==> src/rtl/types_pkg.sv <==
// Shared types for the MEM-stage load/store unit: FSM states, funct3 encodings,
// and the alignment rule used by both the steering logic and the FSM.
package types_pkg;

   typedef enum logic [1:0] {IDLE, REQ, WAIT, DONE} lsu_state_e;

   localparam logic [2:0] F3_B  = 3'b000;
   localparam logic [2:0] F3_H  = 3'b001;
   localparam logic [2:0] F3_W  = 3'b010;
   localparam logic [2:0] F3_BU = 3'b100;
   localparam logic [2:0] F3_HU = 3'b101;

   function automatic logic isMisaligned(input logic [2:0] f3, input logic [1:0] addrLo);
      case (f3)
         F3_H, F3_HU: return addrLo[0];
         F3_W:        return addrLo != 2'b00;
         default:     return 1'b0;
      endcase
   endfunction

endpackage

==> src/rtl/lsu_align.sv <==
// Combinational byte-lane steering: store enables/data replication, load
// byte/half selection with sign or zero extension, and the misalign flag.
module lsu_align import types_pkg::*; #(
   parameter int XLEN = 32
) (
   input  logic [2:0]      funct3,
   input  logic [1:0]      addrLo,
   input  logic [XLEN-1:0] storeData,
   input  logic [XLEN-1:0] loadWord,
   output logic [3:0]      storeBe,
   output logic [XLEN-1:0] storeWdata,
   output logic [XLEN-1:0] loadData,
   output logic            misalign
);

   logic [7:0]  loadByte;
   logic [15:0] loadHalf;

   assign misalign = isMisaligned(funct3, addrLo);
   assign loadByte = loadWord[{addrLo, 3'b000} +: 8];
   assign loadHalf = loadWord[{addrLo[1], 4'b0000} +: 16];

   always_comb begin
      storeBe    = 4'b1111;
      storeWdata = storeData;
      loadData   = loadWord;
      case (funct3)
         F3_B, F3_BU: begin
            storeBe    = 4'b0001 << addrLo;
            storeWdata = {(XLEN/8){storeData[7:0]}};
            loadData   = funct3[2] ? {{(XLEN-8){1'b0}}, loadByte}
                                   : {{(XLEN-8){loadByte[7]}}, loadByte};
         end
         F3_H, F3_HU: begin
            storeBe    = addrLo[1] ? 4'b1100 : 4'b0011;
            storeWdata = {(XLEN/16){storeData[15:0]}};
            loadData   = funct3[2] ? {{(XLEN-16){1'b0}}, loadHalf}
                                   : {{(XLEN-16){loadHalf[15]}}, loadHalf};
         end
         default: ;
      endcase
   end

endmodule

==> src/rtl/mem_stage_lsu.sv <==
// MEM-stage load/store unit: req/gnt/rvalid bus FSM with timeout, stalling
// the pipeline while an access is outstanding.
module mem_stage_lsu import types_pkg::*; #(
   parameter int XLEN           = 32,
   parameter int TIMEOUT_CYCLES = 255
) (
   input  logic            clk,
   input  logic            reset,
   input  logic            MemReadM,
   input  logic            MemWriteM,
   input  logic [2:0]      Funct3M,
   input  logic [XLEN-1:0] ALUResultM,
   input  logic [XLEN-1:0] WriteDataM,
   output logic [XLEN-1:0] ReadDataM,
   output logic            StallM,
   output logic            MisalignM,
   output logic            BusErrM,
   output logic            dmem_req,
   output logic            dmem_we,
   output logic [XLEN-1:0] dmem_addr,
   output logic [3:0]      dmem_be,
   output logic [XLEN-1:0] dmem_wdata,
   input  logic            dmem_gnt,
   input  logic            dmem_rvalid,
   input  logic [XLEN-1:0] dmem_rdata,
   input  logic            dmem_err
);

   localparam int CW = $clog2(TIMEOUT_CYCLES + 1);

   lsu_state_e      state, stateN;
   logic [CW-1:0]   toCnt;
   logic [XLEN-1:0] rdataQ, loadData, storeWdata;
   logic [3:0]      storeBe;
   logic            errQ, access, misalign, timeoutHit, capture, abort;

   lsu_align #(.XLEN(XLEN)) uAlign (
      .funct3     (Funct3M),
      .addrLo     (ALUResultM[1:0]),
      .storeData  (WriteDataM),
      .loadWord   (rdataQ),
      .storeBe    (storeBe),
      .storeWdata (storeWdata),
      .loadData   (loadData),
      .misalign   (misalign)
   );

   assign access     = MemReadM | MemWriteM;
   // >= rather than == so a grant on the last REQ cycle still aborts in WAIT.
   assign timeoutHit = toCnt >= CW'(TIMEOUT_CYCLES - 1);

   assign dmem_addr  = {ALUResultM[XLEN-1:2], 2'b00};
   assign dmem_wdata = storeWdata;
   assign dmem_we    = dmem_req & MemWriteM;
   assign dmem_be    = dmem_req ? (MemWriteM ? storeBe : 4'b1111) : 4'b0000;
   assign ReadDataM  = (state == DONE) ? loadData : '0;
   assign BusErrM    = (state == DONE) & errQ;

   always_comb begin
      stateN    = state;
      dmem_req  = 1'b0;
      StallM    = 1'b0;
      MisalignM = 1'b0;
      capture   = 1'b0;
      abort     = 1'b0;
      case (state)
         IDLE: begin
            if (access) begin
               if (misalign) begin
                  MisalignM = 1'b1;
               end else begin
                  dmem_req = 1'b1;
                  StallM   = 1'b1;
                  stateN   = dmem_gnt ? WAIT : REQ;
               end
            end
         end
         REQ: begin
            dmem_req = 1'b1;
            StallM   = 1'b1;
            if (dmem_gnt) begin
               stateN = WAIT;
            end else if (timeoutHit) begin
               abort  = 1'b1;
               stateN = DONE;
            end
         end
         WAIT: begin
            StallM = 1'b1;
            if (dmem_rvalid) begin
               capture = 1'b1;
               stateN  = DONE;
            end else if (timeoutHit) begin
               abort  = 1'b1;
               stateN = DONE;
            end
         end
         DONE:    stateN = IDLE;
         default: stateN = IDLE;
      endcase
   end

   always_ff @(posedge clk) begin
      if (reset) begin
         state  <= IDLE;
         toCnt  <= '0;
         rdataQ <= '0;
         errQ   <= 1'b0;
      end else begin
         state <= stateN;
         if (state == IDLE)
            toCnt <= '0;
         else if (state == REQ || state == WAIT)
            toCnt <= toCnt + CW'(1);
         if (capture) begin
            rdataQ <= dmem_rdata;
            errQ   <= dmem_err;
         end else if (abort) begin
            rdataQ <= '0;
            errQ   <= 1'b1;
         end
      end
   end

endmodule

==> config.mk <==
export PLATFORM = asap7
export DESIGN_NAME = mem_stage_lsu
export DESIGN_NICKNAME = d
export VERILOG_FILES = /design/src/rtl/types_pkg.sv /design/src/rtl/lsu_align.sv /design/src/rtl/mem_stage_lsu.sv
export SDC_FILE = /design/constraint.sdc
export NUM_CORES = 1
export LEC_CHECK = 0
export ABC_AREA = 0
export ABC_CLOCK_PERIOD_IN_PS = 220
export CORE_UTILIZATION = 43
export CORNER = TC
export DETAILED_ROUTE_END_ITERATION = 8
export DONT_BUFFER_PORTS = 1
export HOLD_SLACK_MARGIN = 12.0
export REMOVE_ABC_BUFFERS = 1
export SLEW_MARGIN = 40
export SYNTH_ARGS = -nofsm -noshare
export SYNTH_HDL_FRONTEND = slang
export SYNTH_SLANG_ARGS = --single-unit
==> constraint.sdc <==
# times in ps, capacitances in fF
create_clock -name clk -period 220 [get_ports clk]
set_clock_uncertainty 5 [all_clocks]
set_input_delay 0 -clock clk [delete_from_list [all_inputs] [get_ports clk]]
set_output_delay 0 -clock clk [all_outputs]
set_load 2 [all_outputs]
# Word level (Yosys, flattened, before mapping)
# Index checks and enable logic that the tools add are counted.
# totals
ff_bits	43
inputBits	106
wordCells	65
# classes
n_addsub	1
n_lt_le_gt_ge	1
eq_ne	9
n_shift	3
n_mux	34
bitwise	3
reduce_logical	10
# op_table
op	n
2-to-1 mux 32 bit	5
one-hot mux 32 bit (2 select lines)	2
indexed part select 32 x 6 -> 16 bit	1
indexed part select 32 x 6 -> 8 bit	1
2-to-1 mux 1 bit	12
2-to-1 mux 2 bit	6
2-to-1 mux 4 bit	3
adder 8 x 1 -> 8 bit (second input constant)	1
>= comparator 8 bit (second input constant)	1
one-hot mux 1 bit (2 select lines)	4
one-hot mux 2 bit (4 select lines)	1
one-hot mux 4 bit (2 select lines)	1
OR reduction 2 bit	4
equality test 3 bit (second input constant)	2
equality test 2 bit (second input constant)	2
inequality test 2 bit (second input constant)	2
nonzero test 2 bit	2
<< shifter 1 x 2 -> 4 bit (first input constant)	1
equality test 3 x 1 -> 1 bit (second input constant)	1
equality test 3 x 2 -> 1 bit (second input constant)	1
logical NOT 3 bit	1
bitwise AND 1 bit	2
equality test 2 x 1 -> 1 bit (second input constant)	1
logical NOT 2 bit	1
other kinds (3)	3

# Depth between registers and ports, before layout
# Gate-level depths: netlist of the first run.
# logic_depth
depth_word	7
ltp_mapped	7
mapped_depth_nobuf	4

# Hierarchy
# A second synthesis of the first run with hierarchy kept.
# hier_totals
cells_unflattened	501
area_unflattened_um2	54.106
# by_module_without_submodules
module	n_inst	cells_per_inst	area_each_um2	seq_area_each_um2
mem_stage_lsu	1	321	36.712	12.539
lsu_align	1	180	17.394	0.000

# Least setup slack after synthesis of the first run
# No wires, ideal clock.
# synth_timing
kind	flip-flop to flip-flop
startpoint	register state[0]
endpoint	register rdataQ[0]
arrival_time_ps	212.9
required_time_ps	193.5
setup_slack_ps	-19.4
path_stages_with_launch	6
synth_period_minus_slack_ps	239.4
path_cell_list	DFFHQNx1 -> INVx2 -> OR3x1 -> BUFx2 -> OA22x2 -> AOI21x1
# synth_via
elab_chain_cells	3
# synth_lines
item	line	rtl
from (decl)	mem_stage_lsu.sv:31	lsu_state_e state, stateN;
from (signal assigned)	mem_stage_lsu.sv:110	state <= stateN;
equality test 2 bit / equality test 2 x 1 -> 1 bit (equally long branches)	mem_stage_lsu.sv:66	case (state)
one-hot mux 1 bit (2 select lines) / 2-to-1 mux 1 bit (equally long branches)	mem_stage_lsu.sv:66	
nonzero test 2 bit (no line) / 2-to-1 mux 32 bit (equally long branches)	n/a	
to (signal assigned)	mem_stage_lsu.sv:116	rdataQ <= dmem_rdata;
to (decl)	mem_stage_lsu.sv:33	logic [XLEN-1:0] rdataQ, loadData, storeWdata;
# Several ways; a longest one is shown, not always the timed one.
# A chain may end at the register's enable or synchronous reset.

# Worst setup path in the final report of the first run
# layout_timing
startpoint	register rdataQ[31]
endpoint	output ReadDataM[19]
# layout_via
elab_chain_cells	4
# layout_lines
item	line	rtl
indexed part select 32 x 6 -> 16 bit / indexed part select 32 x 6 -> 8 bit (equally long branches)	lsu_align.sv:21, lsu_align.sv:20	
2-to-1 mux 32 bit (on tied branches)	lsu_align.sv:37, lsu_align.sv:31	
one-hot mux 32 bit (2 select lines) *	lsu_align.sv:27	case (funct3)
2-to-1 mux 32 bit *	mem_stage_lsu.sv:56	assign ReadDataM = (state == DONE) ? loadData : '0;
to (decl)	mem_stage_lsu.sv:14	output logic [XLEN-1:0] ReadDataM,
# Mark *: on every way between the ends. The rest lies on a longest branch, timed or not.

==> results of run 1 <==
logic make-up after synthesis:
kind of cell | Yosys count | share of synthesized area (%)
AO/OA/AOI/OAI | 237 | 42.6
flip-flops | 43 | 20.4
AND/OR/NAND/NOR | 140 | 20.4
buffers and inverters | 152 | 15.6
other | 1 | 0.0713
XOR/XNOR | 3 | 0.808
registers in the layout (all words and copies together) (netlist names):
signal and flops:
rdataQ 32, state 2, toCnt 8, errQ 1
area by class of cell:
cell class / count / area, um2 / share of cell area (%)
Sequential cell: 43 / 12.6 / 15.8
Inverter: 63 / 2.84 / 3.58
Timing Repair Buffer: 240 / 20.2 / 25.4
Tie cell: 2 / 0.0875 / 0.110
Tap cell: 86 / 2.51 / 3.15
Clock buffer: 6 / 0.583 / 0.734
Multi-Input combinational cell: 385 / 40.7 / 51.2
layer usage:
layer  wire length [um]  GRT usage [%]  share of wire (%)
M7                    0              0                  0
M6                    6          0.424               0.29
M2                  674           24.8                 32
M3                  953           23.5                 46
M5                  105           3.53                5.0
M4                  341           6.59                 16
report_power, final:
group	total, mW	internal [mW]	switching, mW	leakage, nW
Clock	0.121	0.0460	0.0748	0.665
Combinational	0.524	0.288	0.236	67.4
Sequential	0.327	0.292	0.0347	9.62
critical path, delay by kind of cell, from the launching register on:
kind            cells  cell delay, ps
flops               1              60
simple gates        1              11
compound gates      3             129
timing repair:
action                                 CTS  global route
hold buffers                           129            52
setup endpoints to repair               77            80
endpoints found under the hold margin   81            35
pin swaps                               61            32
setup buffers                           10             3
resized for setup                       52            12
gates cloned                            13             2
layout by cell type, fill, tap and decap left out, types with 5 or more instances in the layout:
cell	n
BUFx3	31
BUFx6f	21
AO22x1	17
INVx1	59
OA211x2	8
AND2x2	42
DFFHQNx1	42
AOI21x1	46
AND3x1	9
AND3x4	5
BUFx2	182
AO21x1	85
AND4x1	8
BUFx4	7
OR3x1	42
NAND2x1	9
OR2x2	9
OA22x2	40
OA21x2	41
worst paths after layout:
path | start | depth (start not counted) | slack [ps] | to
worst min-delay path | Funct3M[1] | 3 | -3 | state[0]
worst max register to register | state[0] | 5 | -19 | toCnt[7]
worst max-delay path | rdataQ[31] | 4 | -44 | ReadDataM[19]
worst min register to register | rdataQ[1] | 2 | 67 | rdataQ[1]
==> impl_results.rst, run 1 <==
.. list-table::
   :header-rows: 1

   * - Metric
     - Value
   * - Pleak
     - 77.7 nW
   * - TritonCTS clock tree
     - built
   * - Max stage delay cell, worst path
     - DFFHQNx1
   * - Final antenna-violating net count
     - 0
   * - Post-route worst setup slack
     - -44.4 ps
   * - Number of maximum-capacitance constraint violations
     - 0
   * - GRT Util Overall
     - 12.0%
   * - Source-to-sink clock delay at the later pin of the worst-skew pair
     - 57 ps
   * - Worst min-delay path category
     - primary input to flip-flop
   * - Ys async rst share
     - 0%
   * - Port-buffer cells
     - 0
   * - Number of global-route vias before repair
     - 5598
   * - Most frequent cell after synthesis
     - AO21x1
   * - Mean number of vias per cell
     - 7.58
   * - Die X
     - 13.9 um
   * - Final nets
     - 846
   * - Type of element launching the critical path
     - flip-flop
   * - # setup viols final
     - 78
   * - Cell area after layout
     - 79.5 um2
   * - Worst setup slack after placement
     - -13.7 ps
   * - Sequential cell area fraction in the yosys report
     - 20.4%
   * - Avg Inst Size Synth
     - 0.106 um2
   * - Weighted congestion at the end of routability-driven global placement
     - 0.578
   * - Yosys top cell area share
     - 20.4%
   * - Post-synthesis cell type count
     - 29
   * - Overall via count from detail_route
     - 6250
   * - Flip-flop and latch count after synthesis
     - 43
   * - Core ar.
     - 138 um2
   * - H-tree levels
     - 2
   * - Cells along the critical path
     - NAND2x1 -> OA211x2 -> OA211x2 -> OA21x2
   * - Achievable clock frequency
     - 3780 MHz
   * - Unrepaired setup endpoints after global routing
     - yes
   * - Share of the cycle needed by the critical path after routing
     - 120%
   * - Highest net fanout along the worst path
     - 6
   * - Run status
     - complete, but fails checks
   * - Number of standard-cell rows in the floorplan
     - 43
   * - Clock buffer depth
     - 2
   * - Areal power density over the cells
     - 12200 nW/um2
   * - Max transition margin
     - 57.6%
   * - Failing checks
     - hold timing, setup timing
   * - Starting utilization of the core area
     - 44.5%
   * - First-pass iteration count of the detailed router
     - 4
   * - Largest cells by area after synthesis
     - DFFHQNx1, AO21x1, BUFx2
   * - Hold Worst Slack
     - -2.58 ps
   * - Detailed placer's ending HPWL
     - 1240 um
   * - Post-placement cell count
     - 611
   * - Tightest Pin Transition
     - 136 ps
   * - Filler instances
     - 722
   * - Data arrival time of the critical path
     - 259 ps
   * - Top_reg_cell synth
     - DFFHQNx1
   * - Fraction of layout instances using a drive strength above 1
     - 55.2%
   * - Global-route wire length before repair
     - 2960 um
   * - Fin cells
     - 825
   * - Path type of the worst setup path
     - flip-flop to output port
   * - Clock edge transition at the registers on the reported setup and hold paths
     - 26 ps
   * - Cell at the root of the clock tree
     - BUFx4
   * - Synthesis-to-finish area growth
     - 29.6%
   * - CP required
     - 215 ps
   * - End-of-flow core utilization
     - 57.6%
   * - Cell count after synthesis
     - 576
   * - Shortest period the worst path allows
     - 264 ps
   * - Global-route congestion overflow total
     - 0
   * - Top cell types by occurrence after synthesis
     - AO21x1, BUFx2, INVx1
   * - Maximum number of pins on one net before global-route repair
     - 44
   * - Final Slew Violations
     - 0
   * - Diodes inserted
     - 0
   * - Die Span Y
     - 13.9 um
   * - First-iteration detailed-routing DRC count
     - 99
   * - Overall power of the completed layout
     - 971 uW
   * - Most area-hungry cell type in the Yosys netlist
     - DFFHQNx1
   * - Type of element capturing the critical path
     - output port
   * - Remaining routing DRC violations
     - 0
   * - Clk sinks
     - 43
   * - Final hold vios
     - 1
   * - Combined area of all synthesized cells
     - 61.3 um2
   * - Area of the die
     - 194 um2
   * - Cell area reported after detailed placement
     - 60.7 um2
   * - Aggregate routed wire length
     - 2080 um
   * - Total clock buffers created by CTS
     - 5
   * - Count of pins on the block boundary
     - 211
   * - Aggregate negative setup slack
     - -1508 ps
   * - Wire length per cell
     - 2.52 um
   * - Synth warnings
     - 1
   * - VDD IR-drop max
     - 5.02 mV
   * - Highest cell delay on the worst timing path
     - 60 ps
   * - Dominant cell type by count on the critical path
     - OA211x2
Power figures use the tool's default switching activity.
==> run 2, diff against run 1 <==
--- a/config.mk
+++ b/config.mk
@@ -7,6 +7,7 @@
 export LEC_CHECK = 0
 export ABC_AREA = 0
 export ABC_CLOCK_PERIOD_IN_PS = 220
+export CORE_ASPECT_RATIO = 1.4
 export CORE_UTILIZATION = 43
 export CORNER = TC
 export DETAILED_ROUTE_END_ITERATION = 8
==> run 2 against run 1 <==
Net effect: design area increased by 1.4%; wire length increased by 1.8%; non-clock buffer count increased by 8; maximum frequency increased by 0.76%; die area increased by 0.34%; count of clock-buffer cells in the layout increased by 2; critical endpoint is now dmem_be[0]; the run ends with setup timing unresolved.
==> impl_results.rst, run 2 (synthesized netlist as in run 1, its figures left out) <==
.. list-table::
   :header-rows: 1

   * - Metric
     - Value
   * - Port-buffer cells
     - 0 (unchanged)
   * - Shortest period the worst path allows
     - 262 ps (-1.99 ps)
   * - Source-to-sink clock delay at the later pin of the worst-skew pair
     - 58 ps (about the same)
   * - Data arrival time of the critical path
     - 257 ps (-2 ps)
   * - Share of the cycle needed by the critical path after routing
     - 119% (-0.90 points)
   * - Final antenna-violating net count
     - 0 (unchanged)
   * - Type of element capturing the critical path
     - output port
   * - M2 WL
     - 642 um (-4.7%)
   * - Worst min-delay path category
     - primary input to output port
   * - Total clock buffers created by CTS
     - 5 (unchanged)
   * - Highest net fanout along the worst path
     - 7 (+1)
   * - Tightest Pin Transition
     - 140 ps (+4.57 ps)
   * - Die Span Y
     - 16.1 um (+16%)
   * - Aggregate negative setup slack
     - -2105 ps (-597 ps)
   * - Unrepaired setup endpoints after global routing
     - yes
   * - VDD IR-drop max
     - 5.48 mV (+9.3%)
   * - Path type of the worst setup path
     - flip-flop to output port
   * - Count of pins on the block boundary
     - 211 (unchanged)
   * - Number of standard-cell rows in the floorplan
     - 52 (+21%)
   * - TritonCTS clock tree
     - built
   * - Footprint of the multi-input gates
     - 40.2 um2 (-1.4%)
   * - Cell at the root of the clock tree
     - BUFx4
   * - Global-route congestion overflow total
     - 0 (unchanged)
   * - Area of the die
     - 195 um2 (+0.34%)
   * - Footprint of the flip-flops and latches
     - 12.5 um2 (-0.12%)
   * - Failing checks
     - setup timing
   * - Part of the power in the clock network
     - 14.8% (+2.4 points)
   * - Wire length on M4
     - 256 um (-25%)
   * - H-tree levels
     - 2 (unchanged)
   * - Post-route worst setup slack
     - -42.4 ps (+1.99 ps)
   * - Design internal power
     - 650 uW (+3.8%)
   * - Global-route wire length before repair
     - 2990 um (+1.0%)
   * - Final Slew Violations
     - 0 (unchanged)
   * - Registers with the most flip-flops
     - rdataQ (32), toCnt (8), state (2)
   * - M4 capacity usage during global routing
     - 5.28% (-1.3 points)
   * - Global routing M3 resource utilization
     - 26.6% (+3.1 points)
   * - Number of global-route vias before repair
     - 5677 (+1.4%)
   * - Achievable clock frequency
     - 3810 MHz (+0.76%)
   * - Synthesis-to-finish area growth
     - 31.5%
   * - Maximum number of pins on one net before global-route repair
     - 44 (unchanged)
   * - Sequential share of power
     - 32.6% (-1.0 points)
   * - Switching share of power
     - 35.0% (-0.50 points)
   * - Die X
     - 12.1 um (-13%)
   * - Clk sinks
     - 43 (unchanged)
   * - Diodes inserted
     - 0 (unchanged)
   * - Max transition margin
     - 56.2% (-1.4 points)
   * - # setup viols final
     - 80 (+2.6%)
   * - Most common library cell in the layout ignoring fill and taps
     - BUFx2
   * - Type of element launching the critical path
     - flip-flop
   * - Leading cell types in the layout, fill and taps excluded
     - BUFx2, AO21x1, INVx1
   * - Clock buffer depth
     - 2 (unchanged)
   * - Starting utilization of the core area
     - 43.5% (-0.97 points)
   * - GRT Util Overall
     - 12.0% (+0.022 points)
   * - Wire length per cell
     - 2.48 um (-1.6%)
   * - End-of-flow core utilization
     - 57.2% (-0.48 points)
   * - Pleak
     - 79.4 nW (+2.2%)
   * - Clock edge transition at the registers on the reported setup and hold paths
     - 25 ps (about the same)
   * - Final hold vios
     - 0 (-1)
   * - Core ar.
     - 141 um2 (+2.2%)
   * - Final nets
     - 854 (+0.95%)
   * - Routed wl M3
     - 1090 um (+14%)
   * - First-iteration detailed-routing DRC count
     - 138 (+39%)
   * - M2 routing resource usage after global routing
     - 21.8% (-3.0 points)
   * - Mean number of vias per cell
     - 7.33 (-3.3%)
   * - Busiest layer in global routing
     - M3
   * - Weighted congestion at the end of routability-driven global placement
     - 0.567 (-1.9%)
   * - Flip-flop count of the largest register, all copies and words added
     - 32 (unchanged)
   * - Areal power density over the cells
     - 12400 nW/um2 (+1.6%)
   * - Remaining routing DRC violations
     - 0 (unchanged)
   * - Fraction of layout instances using a drive strength above 1
     - 55.7% (+0.46 points)
   * - Run status
     - complete, but fails checks
   * - Worst setup slack after placement
     - -11.8 ps (+1.94 ps)
   * - Net Sw Power
     - 350 uW (+1.6%)
   * - Aggregate routed wire length
     - 2120 um (+1.8%)
   * - Number of maximum-capacitance constraint violations
     - 0 (unchanged)
   * - CP required
     - 215 ps (about the same)
   * - Largest register by flop count
     - rdataQ
   * - Combinational share of power
     - 52.6% (-1.3 points)
   * - Filler instances
     - 791 (+9.6%)
   * - Overall via count from detail_route
     - 6252 (+0.032%)
   * - First-pass iteration count of the detailed router
     - 3 (-1)
   * - Detailed placer's ending HPWL
     - 1260 um (+1.3%)
-- run 2: cell count changes in the layout (fill, tap and decap cells not counted), moves of 2 or more --
cell | previous run | this run
AND3x2 | 0 | 5
AND3x4 | 5 | 0
BUFx4f | 2 | 0
BUFx3 | 31 | 36
BUFx2 | 182 | 187
BUFx4 | 7 | 5
BUFx10 | 0 | 2
-- run 2: stage by stage --
stage / std cells / hold WS [ps] / power, mW / area (um2)
2_1_floorplan: 488 / -10.3 / 0.640 / 54.6
3_3_place_gp: 628 / -4.96 / 0.713 / 61.3
3_5_place_dp: 628 / -5.00 / 0.719 / 61.3
4_1_cts: 798 / -17.2 / 0.969 / 76.3
5_1_grt: 853 / 12.4 / 1.03 / 80.6
6_report: 853 / 12.2 / 1.00 / 80.6
-- run 2: layout make-up --
type                       instances  area share, %
sequential                        43           15.6
inverter                          63           3.51
tap                              104           3.76
timing repair buffer             248           26.2
multi-input combinational        385           49.8
tie                                2          0.109
clock buffer                       8           1.07
-- run 2: what timing repair did --
| action | CTS | global route |
|---|---|---|
| resized for setup | 56 | 7 |
| cloned | 15 | 1 |
| setup buffers | 13 | 3 |
| endpoints found under the hold margin | 81 | 35 |
| setup endpoints to repair | 74 | 83 |
| hold buffers | 134 | 52 |
| pin swaps | 54 | 21 |
-- run 2: path summary, 6_finish.rpt --
check	slack, ps	startpoint	endpoint	cells past startpoint
worst max-delay path	-42	state[0]	dmem_be[0]	5
worst min-delay path	12	ALUResultM[3]	dmem_addr[3]	1
worst max register to register	-31	state[1]	errQ	7
worst min register to register	65	rdataQ[1]	rdataQ[1]	2
-- run 2: worst max-delay path, cell delays in order (launching register included) --
cell and delay [ps]:
DFFHQNx1 66, BUFx3 27, INVx3 9, BUFx6f 18
AO21x2 33, OA211x2 44
-- run 2: power by group through the flow --
| stage | registers, mW | clock network (mW) | logic (mW) |
|---|---|---|---|
| floorplan | 0.347 | 0 | 0.292 |
| global placement | 0.337 | 0 | 0.376 |
| detailed placement | 0.338 | 0 | 0.381 |
| CTS | 0.325 | 0.149 | 0.496 |
| global route | 0.328 | 0.155 | 0.543 |
| finish | 0.326 | 0.148 | 0.526 |
-- run 2: per-layer routing --
metal	up-vias	share of wire, %
M4	152	12
M3	501	52
M2	3278	30
M7	-	0
M5	6	5.7
M1	2311	-
M6	4	0.28
